[src/rtl/fpio_fifo_arb_pkg.sv]
// Shared types and helpers for the fpio_fifo write-side arbiter.
// Latency: n/a (types and pure functions only).
// Backpressure: n/a.
package fpio_fifo_arb_pkg;

  typedef enum logic [0:0] {
    IDLE  = 1'b0,
    BURST = 1'b1
  } arb_state_e;

  // Widest requester vector the helpers below support.
  localparam int MAX_REQ = 16;

  // A burst may cover the whole FIFO, so the length field needs one bit
  // more than the FIFO address.
  function automatic int len_bits_for_depth(input int depth);
    return $clog2(depth) + 1;
  endfunction

  // OR-reduction encoder; valid for one-hot or all-zero inputs.
  function automatic logic [3:0] onehot_to_idx(input logic [MAX_REQ-1:0] oh);
    logic [3:0] idx;
    idx = '0;
    for (int i = 0; i < MAX_REQ; i++) begin
      if (oh[i]) idx = idx | 4'(i);
    end
    return idx;
  endfunction

endpackage

[src/rtl/fpio_rr_pick.sv]
// Round-robin picker: first set bit of eligible after rr_ptr, wrapping.
// Latency: purely combinational.
// Backpressure: none; valid simply follows |eligible.
// Ports: eligible (request mask), rr_ptr (last winner) -> valid, pick (index).
module fpio_rr_pick
  import fpio_fifo_arb_pkg::*;
#(
  parameter int N_REQ = 4,
  parameter int IW    = (N_REQ > 1) ? $clog2(N_REQ) : 1
) (
  input  logic [N_REQ-1:0] eligible,
  input  logic [IW-1:0]    rr_ptr,
  output logic             valid,
  output logic [IW-1:0]    pick
);

  // Scan from the far end back towards rr_ptr+1 so that the last match
  // written is the one closest after rr_ptr, i.e. the highest priority.
  always_comb begin
    valid = 1'b0;
    pick  = '0;
    for (int k = N_REQ; k >= 1; k--) begin
      if (eligible[(int'(rr_ptr) + k) % N_REQ]) begin
        valid = 1'b1;
        pick  = IW'((int'(rr_ptr) + k) % N_REQ);
      end
    end
  end

endmodule

[src/rtl/fpio_fifo_wr_arb.sv]
// Shares one fpio_fifo write port among N_REQ producers, granting whole bursts round-robin.
// Latency: 1 cycle req->gnt; beat data/strobe pass to the FIFO combinationally.
// Backpressure: a burst is granted only if fifo_avail covers all of it; producers may idle mid-burst.
// Ports: clk, rst (sync, active-high); req/req_len/req_data_en/req_data per producer;
//        gnt/gnt_done per producer; fifo_avail in, fifo_data_en/fifo_data out; err sticky flags.
module fpio_fifo_wr_arb
  import fpio_fifo_arb_pkg::*;
#(
  parameter int N_REQ      = 4,
  parameter int DATA_WIDTH = 32,
  parameter int FIFO_BITS  = 4,
  parameter int LEN_BITS   = len_bits_for_depth(2**FIFO_BITS)
) (
  input  logic                        clk,
  input  logic                        rst,
  input  logic [N_REQ-1:0]            req,
  input  logic [N_REQ*LEN_BITS-1:0]   req_len,
  input  logic [N_REQ-1:0]            req_data_en,
  input  logic [N_REQ*DATA_WIDTH-1:0] req_data,
  output logic [N_REQ-1:0]            gnt,
  output logic [N_REQ-1:0]            gnt_done,
  input  logic [FIFO_BITS:0]          fifo_avail,
  output logic                        fifo_data_en,
  output logic [DATA_WIDTH-1:0]       fifo_data,
  output logic [1:0]                  err
);

  localparam int IW = (N_REQ > 1) ? $clog2(N_REQ) : 1;
  // Common width for comparing lengths against avail and depth.
  localparam int CW = (LEN_BITS > FIFO_BITS + 1) ? LEN_BITS : FIFO_BITS + 1;
  localparam logic [CW-1:0] DEPTH = CW'(2**FIFO_BITS);

  arb_state_e          state_q, state_d;
  logic [N_REQ-1:0]    gnt_q, gnt_d;
  logic [LEN_BITS-1:0] beat_cnt_q, beat_cnt_d;
  logic [IW-1:0]       rr_ptr_q, rr_ptr_d;
  logic [1:0]          err_q, err_d;

  logic [CW-1:0]       len_ext [N_REQ];
  logic [CW-1:0]       avail_ext;
  logic [N_REQ-1:0]    eligible;
  logic [N_REQ-1:0]    len_bad;
  logic                pick_vld;
  logic [IW-1:0]       pick_idx;
  logic [IW-1:0]       gnt_idx;
  logic                beat;
  logic                last_beat;

  assign avail_ext = CW'(fifo_avail);

  // Zero and over-depth lengths can never complete, so they are excluded
  // from arbitration rather than left to wedge the FIFO.
  for (genvar g = 0; g < N_REQ; g++) begin : g_len
    assign len_ext[g]  = CW'(req_len[g*LEN_BITS +: LEN_BITS]);
    assign len_bad[g]  = req[g] && ((len_ext[g] == '0) || (len_ext[g] > DEPTH));
    assign eligible[g] = req[g] && !len_bad[g] && (len_ext[g] <= avail_ext);
  end

  fpio_rr_pick #(
    .N_REQ (N_REQ),
    .IW    (IW)
  ) u_rr_pick (
    .eligible (eligible),
    .rr_ptr   (rr_ptr_q),
    .valid    (pick_vld),
    .pick     (pick_idx)
  );

  assign gnt_idx   = IW'(onehot_to_idx(MAX_REQ'(gnt_q)));
  // Strobes from producers without a grant are masked here, so they are
  // dropped before reaching the FIFO.
  assign beat      = (state_q == BURST) && |(gnt_q & req_data_en);
  assign last_beat = beat && (beat_cnt_q == LEN_BITS'(1));

  assign fifo_data_en = beat && !rst;
  assign fifo_data    = ((state_q == BURST) && !rst)
                        ? req_data[gnt_idx*DATA_WIDTH +: DATA_WIDTH] : '0;
  assign gnt_done     = (last_beat && !rst) ? gnt_q : '0;
  assign gnt          = rst ? '0 : gnt_q;
  assign err          = rst ? 2'b00 : err_q;

  always_ff @(posedge clk) begin
    if (rst) begin
      state_q    <= IDLE;
      gnt_q      <= '0;
      beat_cnt_q <= '0;
      rr_ptr_q   <= IW'(N_REQ - 1);
      err_q      <= 2'b00;
    end else begin
      state_q    <= state_d;
      gnt_q      <= gnt_d;
      beat_cnt_q <= beat_cnt_d;
      rr_ptr_q   <= rr_ptr_d;
      err_q      <= err_d;
    end
  end

  always_comb begin
    state_d    = state_q;
    gnt_d      = gnt_q;
    beat_cnt_d = beat_cnt_q;
    rr_ptr_d   = rr_ptr_q;
    err_d      = err_q;

    if (|(req_data_en & ~gnt_q)) err_d[0] = 1'b1;

    case (state_q)
      IDLE: begin
        if (|len_bad) err_d[1] = 1'b1;
        if (pick_vld) begin
          gnt_d      = N_REQ'(1) << pick_idx;
          beat_cnt_d = req_len[pick_idx*LEN_BITS +: LEN_BITS];
          rr_ptr_d   = pick_idx;
          state_d    = BURST;
        end
      end
      BURST: begin
        // Length was latched at grant; req and req_len are ignored here.
        if (beat) begin
          if (beat_cnt_q == LEN_BITS'(1)) begin
            gnt_d      = '0;
            beat_cnt_d = '0;
            state_d    = IDLE;
          end else begin
            beat_cnt_d = beat_cnt_q - LEN_BITS'(1);
          end
        end
      end
      default: state_d = IDLE;
    endcase
  end

endmodule

[config.mk]
export PLATFORM = asap7
export DESIGN_NAME = fpio_fifo_wr_arb
export DESIGN_NICKNAME = d
export VERILOG_FILES = /design/src/rtl/fpio_fifo_arb_pkg.sv /design/src/rtl/fpio_rr_pick.sv /design/src/rtl/fpio_fifo_wr_arb.sv
export SDC_FILE = /design/constraint.sdc
export NUM_CORES = 1
export LEC_CHECK = 0
export BUFFER_PORTS_ARGS = -buffer_cell BUFx2_ASAP7_75t_R
export CORE_ASPECT_RATIO = 0.6
export CORE_MARGIN = 0.5
export CORE_UTILIZATION = 40
export CORNER = BC
export DETAILED_ROUTE_END_ITERATION = 10
export GPL_TIMING_DRIVEN = 0
export PLACE_DENSITY = 0.74
export SLEW_MARGIN = 20
export SYNTH_ARGS = -nofsm -noshare
export SYNTH_HDL_FRONTEND = slang
export SYNTH_SLANG_ARGS = --single-unit
[constraint.sdc]
# times in ps, capacitances in fF
create_clock -name clk -period 520 [get_ports clk]
set_input_delay 0 -clock clk [delete_from_list [all_inputs] [get_ports clk]]
set_output_delay 0 -clock clk [all_outputs]
set_load 0.5 [all_outputs]
# After elaboration in Yosys (flattened, before gate mapping)

Index checks and enable logic that the tools add are counted.

Bits in registers: 14
Output and inout port bits: 43
Bits of input ports: 163

Muxes and demuxes: 39
Shift operators: 3
Order comparisons: 12
Equal/unequal tests: 4
Bitwise gates (word level): 8
$add $sub $neg: 5
Reductions and logical operators: 41
Multiply operators: 1

Operator list:

| operator            | count |
|---|---|
| $shiftx 128x8->32   | 1 |
| $mux 32             | 1 |
| $gt 5x5->1 const B  | 4 |
| $le 5x5->1          | 4 |
| $logic_not 5->1     | 4 |
| $mux 4              | 5 |
| $shiftx 20x6->5     | 1 |
| $logic_and 1x1->1   | 17 |
| $lt 3x4->1 const B  | 4 |
| $mux 1              | 16 |
| $mux 5              | 3 |
| $mux 2              | 7 |
| $reduce_or 4->1     | 3 |
| $pmux 5 s2          | 1 |
| $and 4x4->4         | 2 |
| $bmux 1 s2          | 4 |
| $pmux 4 s2          | 1 |
| $reduce_or 2->1     | 4 |
| $reduce_and 2->1    | 3 |
| $eq 5x1->1 const B  | 1 |
| $logic_not 1->1     | 5 |
| $mul 2x3->5 const B | 1 |
| $sub 5x1->5 const B | 1 |
| $add 2x1->2 const B | 2 |
| other kinds (10)    | 18 |

# Depth between registers and ports, before layout

Gate-level depths: netlist of run 1.

Depth in word-level cells: 17
Mapped depth: 11
Mapped depth without buffers: 9

# Cells and area by module

A second synthesis of run 1 with hierarchy kept.

Cells, all modules: 387
Area, all modules: 41.291 µm²

By module, submodules not included:

| module           | seq. area each (µm²) | area an instance (µm²) | cells an instance | times used |
|---|---|---|---|---|
| fpio_fifo_wr_arb | 4.082                | 39.993                 | 371               | 1 |
| fpio_rr_pick     | 0.000                | 1.298                  | 16                | 1 |

# Worst setup path before layout of run 1

Ideal clock, no wire load.

Path kind: input to register
Start: input port fifo_avail[4]
End: register beat_cnt_q[4]
Stages on the path: 11
Setup time: 10.1 ps
Path buffers: 2
Arrival: 217.3 ps
Path slack: 292.6 ps
Cells stage by stage: BUFx4f -> INVx4 -> AO22x1 -> OR3x1 -> AO21x2 -> OA221x2 -> OA21x2 -> BUFx6f -> AND3x1 -> OR4x1 -> AO222x2

Longest elaborated chain between the ends: 13

Ends and longest elaborated chain:

| what                                       | RTL line                | RTL |
|---|---|---|
| start, declared                            | fpio_fifo_wr_arb.sv:22  | `input logic [FIFO_BITS:0] fifo_avail,` |
| $le 5x5->1                                 | fpio_fifo_wr_arb.sv:56  | `assign eligible[g] = req[g] && !len_bad[g] && (len_ext[g] <= avail_ext);` |
| $logic_and 1x1->1                          | fpio_fifo_wr_arb.sv:56  |  |
| $bmux 1 s2                                 | fpio_rr_pick.sv:23      | `if (eligible[(int'(rr_ptr) + k) % N_REQ]) begin` |
| $mux 1 (implied by the code) (2 in series) | fpio_rr_pick.sv:23      |  |
| $mux 2 (4 in series)                       | fpio_rr_pick.sv:23      |  |
| $mul 2x3->5                                | fpio_fifo_wr_arb.sv:112 | `beat_cnt_d = req_len[pick_idx*LEN_BITS +: LEN_BITS];` |
| $shiftx 20x6->5                            | fpio_fifo_wr_arb.sv:112 |  |
| $mux 5                                     | fpio_fifo_wr_arb.sv:110 | `if (pick_vld) begin` |
| $pmux 5 s2                                 | fpio_fifo_wr_arb.sv:107 | `case (state_q)` |
| end signal, assigned                       | fpio_fifo_wr_arb.sv:92  | `beat_cnt_q <= beat_cnt_d;` |
| end, declared                              | fpio_fifo_wr_arb.sv:35  | `logic [LEN_BITS-1:0] beat_cnt_q, beat_cnt_d;` |

Parallel ways exist; a longest one is shown, timed or not. The select of a mux whose other input is x is not followed.
A chain may end at the register's enable or synchronous reset.

# Worst setup path after layout of run 1

Start: register gnt_q[1]
End: output port gnt_done[2]

Longest elaborated chain between the ends: 6

Ends and longest elaborated chain:

| what                   | RTL line               | RTL |
|---|---|---|
| start, declared        | fpio_fifo_wr_arb.sv:34 | `logic [N_REQ-1:0] gnt_q, gnt_d;` |
| start signal, assigned | fpio_fifo_wr_arb.sv:91 | `gnt_q <= gnt_d;` |
| $and 4x4->4            | fpio_fifo_wr_arb.sv:72 | `assign beat = (state_q == BURST) && \|(gnt_q & req_data_en);` |
| $reduce_or 4->1        | fpio_fifo_wr_arb.sv:72 |  |
| $logic_and 1x1->1      | fpio_fifo_wr_arb.sv:72 |  |
| $logic_and 1x1->1      | fpio_fifo_wr_arb.sv:73 | `assign last_beat = beat && (beat_cnt_q == LEN_BITS'(1));` |
| $logic_and 1x1->1      | fpio_fifo_wr_arb.sv:78 | `assign gnt_done = (last_beat && !rst) ? gnt_q : '0;` |
| $mux 4                 | fpio_fifo_wr_arb.sv:78 |  |
| end, declared          | fpio_fifo_wr_arb.sv:21 | `output logic [N_REQ-1:0] gnt_done,` |

No other way between the ends.

==> impl_results.md, run 1 <==
* Outcome: finished clean
* Wl on M2 at 529 um
* Proportion of netlist area held by the largest area contributor at 12.6%
* Main flop type after synthesis: DFFHQNx1
* Hold Crit Depth at 4
* Finish-stage setup viols at 0
* Xor/xnor share of the synthesized area at 1.87%
* Initial DRC Count at 264
* RSZ-0062 raised after global routing: no
* Area share of and/or/nand/nor cells after synthesis at 29.1%
* Fin Setup TNS at 0 ps
* Slowest stage delay, CP at 45 ps
* Syn avg cell area at 0.108 sq um
* Vias in the first global route at 4732
* Clock latency on the worst-skew pair at 37 ps
* Final wirelength at 1520 um
* Total leakage power at 39.4 nW
* GRT Residual Overflow at 0
* Core Area at 104 sq um
* Area grow syn2layout at 40.6%
* Vias/cell at 7.92
* Max H-tree Level at 1
* IO Count at 206
* Router iterations before antenna repair at 4
* Die Wd at 14.4 um
* Syn nets at 560
* Die area at 129 sq um
* Flops & latches, synth at 14
* Hold Buf Count CTS at 8
* Max Freq at 4210 MHz
* Final Hold Viols at 0
* Sequential share of the synthesized area at 9.54%
* Average wire per standard cell at 2.26 um
* Routed wl M4 at 242 um
* Total track usage at 13.5%
* CTS root buf: BUFx4
* Final period demand of the worst path at 237 ps
* Top post-synthesis cells by area: AO221x1 (13%), AND3x1 (12%), OA211x2 (11%)
* First-pass GRT wire length at 2270 um
* CTS resizes at 0
* FP Rows at 29
* Via Count at 5301
* Final nets at 776
* CP max stage cell: DFFHQNx1
* Compound-Gate Fraction of Synth Area at 48.9%
* Largest net degree at the start of global routing at 11
* Worst path cell trace: INVx1, AO221x1, NAND2x1, INVx1, AND3x1, AND3x1, BUFx2
* DR WL M3 at 609 um
* Share of cells above drive strength 1 at 59.2%
* Syn. warnings at 1
* Worst R2R End: gnt_q[2]
* Largest family of logic cells by synthesized area: compound AO/OA/AOI/OAI gates
* Clk sink count at 14
* Post-DRT Antenna Nets at 0
* Gpl congestion at 0.640
* Max_cap viols at 0
* Crit Path Category: reg2out
* HPWL Detailed at 1270 um
* CP startpoint kind: flop
* Starting Density at 41.1%
* CTS tree: built
* Yosys cell types at 36
* Worst setup EP type: output pin
* Longest Clk Path Bufs at 2
* Clock Skews at 1.51 ps
* Worst-path clk slew at 13 ps
* Number of port buffers at 203
* Area after DPL at 59.3 sq um
* Ant. Diodes at 0
* Worst hold start: rst
* Ys async rst share at 0%
* Min-delay worst type: in2reg
* Layout Utilization at 57.8%
* Die Ht at 9.01 um
* CTS buffer count at 3
* DRC viols at 0
* Worst-path maximum fanout at 7
* Tcrit/Tclk final at 45.7%
* Max Slew Vio Count at 0
* Max transition margin at 74.3%
* Peak supply drop at 1320 uV
* Hold Path Sink: beat_cnt_q[1]
* Slew @ Worst Pin at 82.2 ps
* Worst R2R Setup Slack at 293 ps
* Worst reg2reg path startpoint: gnt_q[3]
* Final instance area at 60.2 sq um
* Mapped Area at 42.8 sq um
* Power, Total at 0.000305 W
* Fill cell count at 589
* Adder-cell area share of the yosys netlist at 0%
* CP Data Required Time at 520 ps
* Power Density at 5070 mW/mm^2
* Setup Buffers After CTS at 0
* Worst EP arrival at 237 ps
* R2r worst-path depth at 10
* Cell count after synthesis at 397
* Post-synth top area cell: AO221x1
[metal layers]
metal / part of all wire (%) / vias up / GRT usage, %
M2: 35 / 2596 / 33.3
M4: 16 / 171 / 3.79
M3: 40 / 560 / 24.4
M1: - / 1972 / -
M7: 0 / - / 0
M6: 0.066 / 0 / 0
M5: 8.7 / 2 / 4.04
[worst max path at each step]
stage,from,to,slack [ps],depth (start not counted)
CTS,gnt_q[1],gnt_done[2],285,7
finish,gnt_q[1],gnt_done[2],283,7
global placement,fifo_avail[1],beat_cnt_q[4],267,11
detailed placement,fifo_avail[2],beat_cnt_q[4],265,10
global route,gnt_q[1],gnt_done[2],274,7
floorplan,fifo_avail[4],beat_cnt_q[4],293,11
[metrics by stage]
stage	hold slack, ps	instances	setup WS (ps)
detailed placement	28.7	658	265
CTS	4.02	669	285
global route	4.83	669	274
global placement	28.4	658	267
finish	4.96	669	283
floorplan	14.5	397	293
[flip-flops by register name (all words and copies together), names as in the netlist]
signal	flops
gnt_q	4
beat_cnt_q	5
rr_ptr_q	2
err_q	2
state_q	1
[worst max-delay path: cells and delay by family (launching register included)]
kind / cells / cell delay (ps)
buffers and inverters: 3 / 52
AO/OA/AOI/OAI: 1 / 31
flip-flops: 1 / 45
AND/OR/NAND/NOR: 3 / 70
[synthesized netlist by cell type, types with 2 or more instances]
| cell type | instances |
|---|---|
| AO221x1 | 37 |
| OAI21x1 | 2 |
| OAI22x1 | 6 |
| AO211x2 | 2 |
| AND2x2 | 39 |
| AOI22x1 | 7 |
| OA221x2 | 2 |
| BUFx4f | 3 |
| NOR2x1 | 11 |
| AO222x2 | 6 |
| INVx1 | 27 |
| AOI21x1 | 4 |
| OR4x1 | 7 |
| NAND2x1 | 11 |
| OA21x2 | 8 |
| AOI211x1 | 2 |
| XNOR2x2 | 5 |
| BUFx6f | 2 |
| OA211x2 | 39 |
| AO21x2 | 2 |
| AND4x1 | 2 |
| DFFHQNx1 | 14 |
| AO22x1 | 6 |
| OR3x1 | 7 |
| BUFx2 | 34 |
| AO21x1 | 43 |
| AND3x1 | 60 |
[cell families after synthesis]
family	after synthesis
xor+xnor	5
compound gates	169
buf+inv	69
flops	14
simple gates	140
[cell type report]
type                    count  area (sq um)  area share [%]
well taps                  58          1.69            2.81
clock buffers               3         0.306           0.509
inverters                  29          1.33            2.20
flip-flops and latches     14          4.08            6.78
repair buffers            211          15.4            25.6
multi-input cells         314          34.2            56.8
plain buffers              40          3.21            5.33
[power breakdown]
group	internal (W)	switching, W	leakage (nW)
clock network	0.0000138	0.0000123	0.228
logic	0.000120	0.000100	37.0
registers	0.0000511	0.00000735	2.20
total	0.000185	0.000120	39.4
[placed cells by master, fill, tap and decap left out, types with 3 or more instances in the layout]
cell type    n
INVx1       27
OA211x2     39
AO22x1       6
OA21x2       8
AO221x1     37
AO21x1      43
AO222x2      6
DFFHQNx1    14
NOR2x1      11
AOI21x1      4
BUFx2      245
XNOR2x2      5
AND3x1      60
OR3x1        7
AOI22x1      7
NAND2x1     11
OR4x1        7
BUFx4f       3
OAI22x1      6
AND2x2      39
BUFx4        3
Note: power is estimated with default switching activity, not from simulation.
==> run 2, diff against run 1 <==
--- a/config.mk
+++ b/config.mk
@@ -5,6 +5,7 @@
 export SDC_FILE = /design/constraint.sdc
 export NUM_CORES = 1
 export LEC_CHECK = 0
+export ABC_AREA = 1
 export BUFFER_PORTS_ARGS = -buffer_cell BUFx2_ASAP7_75t_R
 export CORE_ASPECT_RATIO = 0.6
 export CORE_MARGIN = 0.5
@@ -12,7 +13,7 @@
 export CORNER = BC
 export DETAILED_ROUTE_END_ITERATION = 10
 export GPL_TIMING_DRIVEN = 0
-export PLACE_DENSITY = 0.74
+export PLACE_DENSITY = 0.73
 export SLEW_MARGIN = 20
 export SYNTH_ARGS = -nofsm -noshare
 export SYNTH_HDL_FRONTEND = slang
==> constraint.sdc (replaced) <==
# times in ps, capacitances in fF
create_clock -name clk -period 210 [get_ports clk]
set_input_delay 0 -clock clk [delete_from_list [all_inputs] [get_ports clk]]
set_output_delay 0 -clock clk [all_outputs]
set_load 0.5 [all_outputs]
==> impl_results.md, run 2 <==
* Core Area at 134 sq um
* Longest Clk Path Bufs at 2
* Max_cap viols at 0
* Area after DPL at 71.6 sq um
* Hold Path Sink: beat_cnt_q[0]
* Die area at 162 sq um
* Initial DRC Count at 58
* Average wire per standard cell at 2.00 um
* Clock Skews at 1.23 ps
* Post-synth top cells: OA21x2 (166), INVx1 (54), NOR2x1 (52)
* Syn avg cell area at 0.103 sq um
* Final nets at 921
* Flops & latches, synth at 14
* First-pass GRT wire length at 2550 um
* Max H-tree Level at 1
* Worst reg2reg path startpoint: rr_ptr_q[0]
* Max FFs per register at 5
* Final Hold Viols at 0
* Worst hold start: req_len[5]
* Top Registers: beat_cnt_q x5, gnt_q x4
* Worst setup EP type: flop
* Fill cell count at 770
* Share of cells above drive strength 1 at 63.0%
* Min-delay worst type: in2reg
* Gpl congestion at 0.661
* Ys async rst share at 0%
* Finish-stage setup viols at 10
* Mapped Area at 54.9 sq um
* Slew @ Worst Pin at 42.1 ps
* CTS buffer count at 3
* Tcrit/Tclk final at 112%
* Most instantiated library cell after synthesis: OA21x2
* Register name with the most flops: beat_cnt_q
* RSZ-0062 raised after global routing: yes
* Syn. warnings at 1
* Final wirelength at 1640 um
* Crit Path Category: reg2reg
* Sequential share of the synthesized area at 7.44%
* Cell count after synthesis at 533
* Vias/cell at 7.09
* Number of port buffers at 202
* Die Wd at 16.1 um
* Final instance area at 74.4 sq um
* CTS tree: built
* Proportion of netlist area held by the largest area contributor at 30.9%
* Area grow syn2layout at 35.6%
* Worst R2R Setup Slack at -25 ps
* Starting Density at 40.9%
* GRT Residual Overflow at 0
* Max Slew Vio Count at 0
* Fin Setup TNS at -179 ps
* Worst-path maximum fanout at 5
* R2r worst-path depth at 13
* Failing checks: negative setup slack
* CTS root buf: BUFx4
* Via Count at 5836
* Worst-path clk slew at 14 ps
* Most frequent cells in the layout: BUFx2 (220), OA21x2 (166), NOR2x1 (51), INVx1 (50)
* Outcome: finished, violations left
* Total leakage power at 49.7 nW
* Worst R2R End: beat_cnt_q[3]
* Vias in the first global route at 5562
* Die Ht at 10.1 um
* Final worst setup slack at -25.0 ps
* Largest net degree at the start of global routing at 11
* Ant. Diodes at 0
* Main flop type after synthesis: DFFHQNx1
* Post-synth top area cell: OA21x2
* DRC viols at 0
* Reg area at 4.08 sq um
* CP startpoint kind: flop
* Power, Total at 0.00290 W
* Post-DRT Antenna Nets at 0
* Max Freq at 4260 MHz
* Syn nets at 696
* Peak supply drop at 11000 uV
* Total track usage at 11.9%
* Worst EP arrival at 264 ps
* Dpl ws at -44.3 ps
* Max transition margin at 86.8%
* Area occupied by multi-input gates at 45.0 sq um
* Router iterations before antenna repair at 4
* FP Rows at 33
* Power Density at 39000 mW/mm^2
* Most common cell after layout, fill and taps aside: BUFx2
* HPWL Detailed at 1420 um
* Final period demand of the worst path at 235 ps
* Hold Crit Depth at 5
* Top post-synthesis cells by area: OA21x2 (31%), AOI21x1 (9.4%), NOR2x1 (8.3%)
* Clock latency on the worst-skew pair at 37 ps
* Clk sink count at 14
* CP Data Required Time at 239 ps
* IO Count at 206
* Yosys cell types at 37
run 2: worst max-delay path by stage:
| stage | to | start | cells after the start | slack, ps |
|---|---|---|---|---|
| CTS | beat_cnt_q[0] | rr_ptr_q[0] | 13 | -20 |
| global placement | beat_cnt_q[2] | fifo_avail[4] | 17 | -39 |
| global route | beat_cnt_q[4] | rr_ptr_q[0] | 13 | -31 |
| detailed placement | beat_cnt_q[2] | fifo_avail[4] | 17 | -44 |
| floorplan | beat_cnt_q[0] | rr_ptr_q[1] | 13 | -22 |
| finish | beat_cnt_q[3] | rr_ptr_q[0] | 13 | -25 |
run 2: cell type report:
| cell class | count | area share (%) |
|---|---|---|
| multi-input cells | 424 | 60.4 |
| repair buffers | 220 | 22.0 |
| flip-flops and latches | 14 | 5.49 |
| plain buffers | 32 | 4.64 |
| inverters | 63 | 4.33 |
| well taps | 66 | 2.59 |
| clock buffers | 4 | 0.568 |
run 2: cells by family after synthesis:
group	share of synthesized area (%)
AOI/OAI and AO/OA	53.7
xor gates and xnor gates	1.17
buffers and inverters	11.2
DFF	7.44
and+or+nand+nor	26.5
run 2: worst max-delay path, stage by stage (launching register included):
cell      delay [ps]
DFFHQNx1          37
BUFx3             18
XNOR2x2           34
BUFx6f            18
OAI21x1            6
NAND2x1            9
OAI21x1           16
NAND2x2           11
NAND2x2           17
BUFx4f            20
NAND2x1            9
AOI21x1           10
OAI21x1            9
AOI21x1           10
run 2: stage by stage:
stage               util (%)  instances  hold slack (ps)
floorplan                  -        533             19.2
global placement        53.3        801             29.9
detailed placement      53.3        801             31.0
CTS                     54.7        817            0.520
global route            55.4        823             1.59
finish                  55.4        823            0.793
run 2: power breakdown:
| part | switching, W | internal (W) |
|---|---|---|
| Clock | 0.0000339 | 0.0000456 |
| Combinational | 0.00132 | 0.00129 |
| Sequential | 0.0000342 | 0.000169 |
| Total | 0.00139 | 0.00151 |
run 2: repair_timing:
item                                    in CTS  in global routing
cloned                                       0                  1
hold buffers                                 3                  0
endpoints found under the hold margin        7                  0
endpoints found under the setup margin      44                 45
pin swaps                                    8                  7
resized for setup                           15                 15
setup buffers                                9                  5
run 2: layer usage:
| metal | routed length, um | vias to the layer above | track usage, % |
|---|---|---|---|
| M7 | 0 | - | 0 |
| M6 | 0 | 0 | 0 |
| M5 | 96 | 0 | 3.28 |
| M4 | 225 | 160 | 3.60 |
| M3 | 679 | 473 | 21.3 |
| M2 | 641 | 2940 | 29.5 |
| M1 | - | 2263 | - |
==> run 3, diff against run 2 <==
--- a/config.mk
+++ b/config.mk
@@ -13,7 +13,7 @@
 export CORNER = BC
 export DETAILED_ROUTE_END_ITERATION = 10
 export GPL_TIMING_DRIVEN = 0
-export PLACE_DENSITY = 0.73
+export PLACE_DENSITY = 0.7
 export SLEW_MARGIN = 20
 export SYNTH_ARGS = -nofsm -noshare
 export SYNTH_HDL_FRONTEND = slang
==> constraint.sdc (replaced) <==
# times in ps, capacitances in fF
create_clock -name clk -period 260 [get_ports clk]
set_input_delay 39 -clock clk [delete_from_list [all_inputs] [get_ports clk]]
set_output_delay 39 -clock clk [all_outputs]
set_load 0.5 [all_outputs]
==> impl_results.md, run 3 (same netlist as run 2, synthesis figures left out) <==
* Most frequent cells in the layout: BUFx2 (221), OA21x2 (166), NOR2x1 (52), INVx1 (51), NAND2x1 (46)
* Crit Path Category: reg2out
* CTS buffer count at 3
* DR WL M3 at 682 um
* Hold Buf Count CTS at 0
* Final nets at 914
* Final period demand of the worst path at 255 ps
* Die Ht at 10.1 um
* Layout Utilization at 54.5%
* CP Data Required Time at 221 ps
* Outcome: finished clean
* HPWL Detailed at 1420 um
* Most common cell after layout, fill and taps aside: BUFx2
* GRT Residual Overflow at 0
* Worst-path maximum fanout at 10
* Die Wd at 16.1 um
* First-pass GRT wire length at 2540 um
* Slew @ Worst Pin at 41.4 ps
* Share of cells above drive strength 1 at 62.0%
* Starting Density at 40.9%
* Core Area at 134 sq um
* IO Count at 206
* Finish-stage setup viols at 0
* Max_cap viols at 0
* Total track usage at 11.8%
* Min-delay worst type: in2reg
* Initial DRC Count at 66
* CTS tree: built
* Register name with the most flops: beat_cnt_q
* Area grow syn2layout at 33.2%
* Wl on M2 at 644 um
* Final worst setup slack at 5.01 ps
* Dpl ws at -33.5 ps
* Worst setup EP type: output pin
* Max Slew Vio Count at 0
* Worst-path clk slew at 14 ps
* Die area at 162 sq um
* Largest net degree at the start of global routing at 11
* Max H-tree Level at 1
* Tcrit/Tclk final at 98.1%
* Top Registers: beat_cnt_q x5, gnt_q x4
* Vias/cell at 7.02
* Number of port buffers at 202
* Total leakage power at 48.0 nW
* Clock Skews at 1.32 ps
* Clk sink count at 14
* Final Hold Viols at 0
* DRC viols at 0
* Routed wl M4 at 212 um
* Vias in the first global route at 5464
* CTS root buf: BUFx4
* Longest Clk Path Bufs at 2
* Via Count at 5731
* Clock latency on the worst-skew pair at 37 ps
* Worst EP arrival at 216 ps
* FP Rows at 33
* Max transition margin at 87.1%
* Ant. Diodes at 0
* Peak supply drop at 10300 uV
* Power Density at 30600 mW/mm^2
* Average wire per standard cell at 1.99 um
* Router iterations before antenna repair at 4
* Max Freq at 3920 MHz
* Post-DRT Antenna Nets at 0
* Max FFs per register at 5
* Final wirelength at 1620 um
* CP startpoint kind: flop
* Gpl congestion at 0.612
==> run 3: final cells by class <==
cell class                      instances  area (sq um)
Fill cell                             751          61.1
Multi-Input combinational cell        424          44.7
Timing Repair Buffer                  213          15.7
Sequential cell                        14          4.08
Inverter                               63          3.18
Buffer                                 32          3.11
Tap cell                               66          1.92
Clock buffer                            4         0.423
==> run 3: worst paths after layout <==
path	from	end	slack, ps	cells past startpoint
max	gnt_q[1]	fifo_data[10]	5	7
min	rst	gnt_q[1]	30	3
max reg2reg	rr_ptr_q[1]	beat_cnt_q[0]	13	13
min reg2reg	err_q[0]	err_q[0]	49	2
==> run 3: through the flow <==
step | std cells | power [W] | hold slack (ps) | area, sq um | TNS (ps)
after floorplan | 533 | 0.00181 | 46.4 | 54.9 | 0
after global routing | 816 | 0.00232 | 30.5 | 73.1 | -0.127
final | 816 | 0.00224 | 29.7 | 73.1 | 0
after global placement | 801 | 0.00205 | 47.9 | 71.5 | -250
after CTS | 807 | 0.00215 | 29.4 | 72.1 | 0
after detailed placement | 801 | 0.00208 | 48.7 | 71.5 | -281
==> run 3: power by group <==
part           internal, W  switching [W]
combinational     0.000983        0.00103
clock            0.0000368      0.0000277
sequential        0.000136      0.0000263
total              0.00116        0.00108
==> run 3: timing repair <==
action / 4_1_cts / 5_1_grt
setup endpoints to repair: 9 / 36
pin swaps: 0 / 5
hold endpoints to repair: 0 / 0
resized for setup: 1 / 10
setup buffers: 2 / 9
==> run 3: worst max-delay path, cell delays in order (launching register included) <==
cell	delay, ps
DFFHQNx1	46
AND2x2	20
BUFx2	23
BUFx3	24
OA21x2	19
OA21x2	17
OA21x2	16
BUFx2	12
==> run 3: routing by layer <==
layer  global-route usage [%]  part of all wire (%)  vias to the layer above
M1                          -                     -                     2249
M2                       29.8                    40                     2880
M3                       21.1                    42                      448
M4                       3.79                    13                      154
M5                       2.75                   5.0                        0
M6                          0                     0                        0
M7                          0                     0                        -
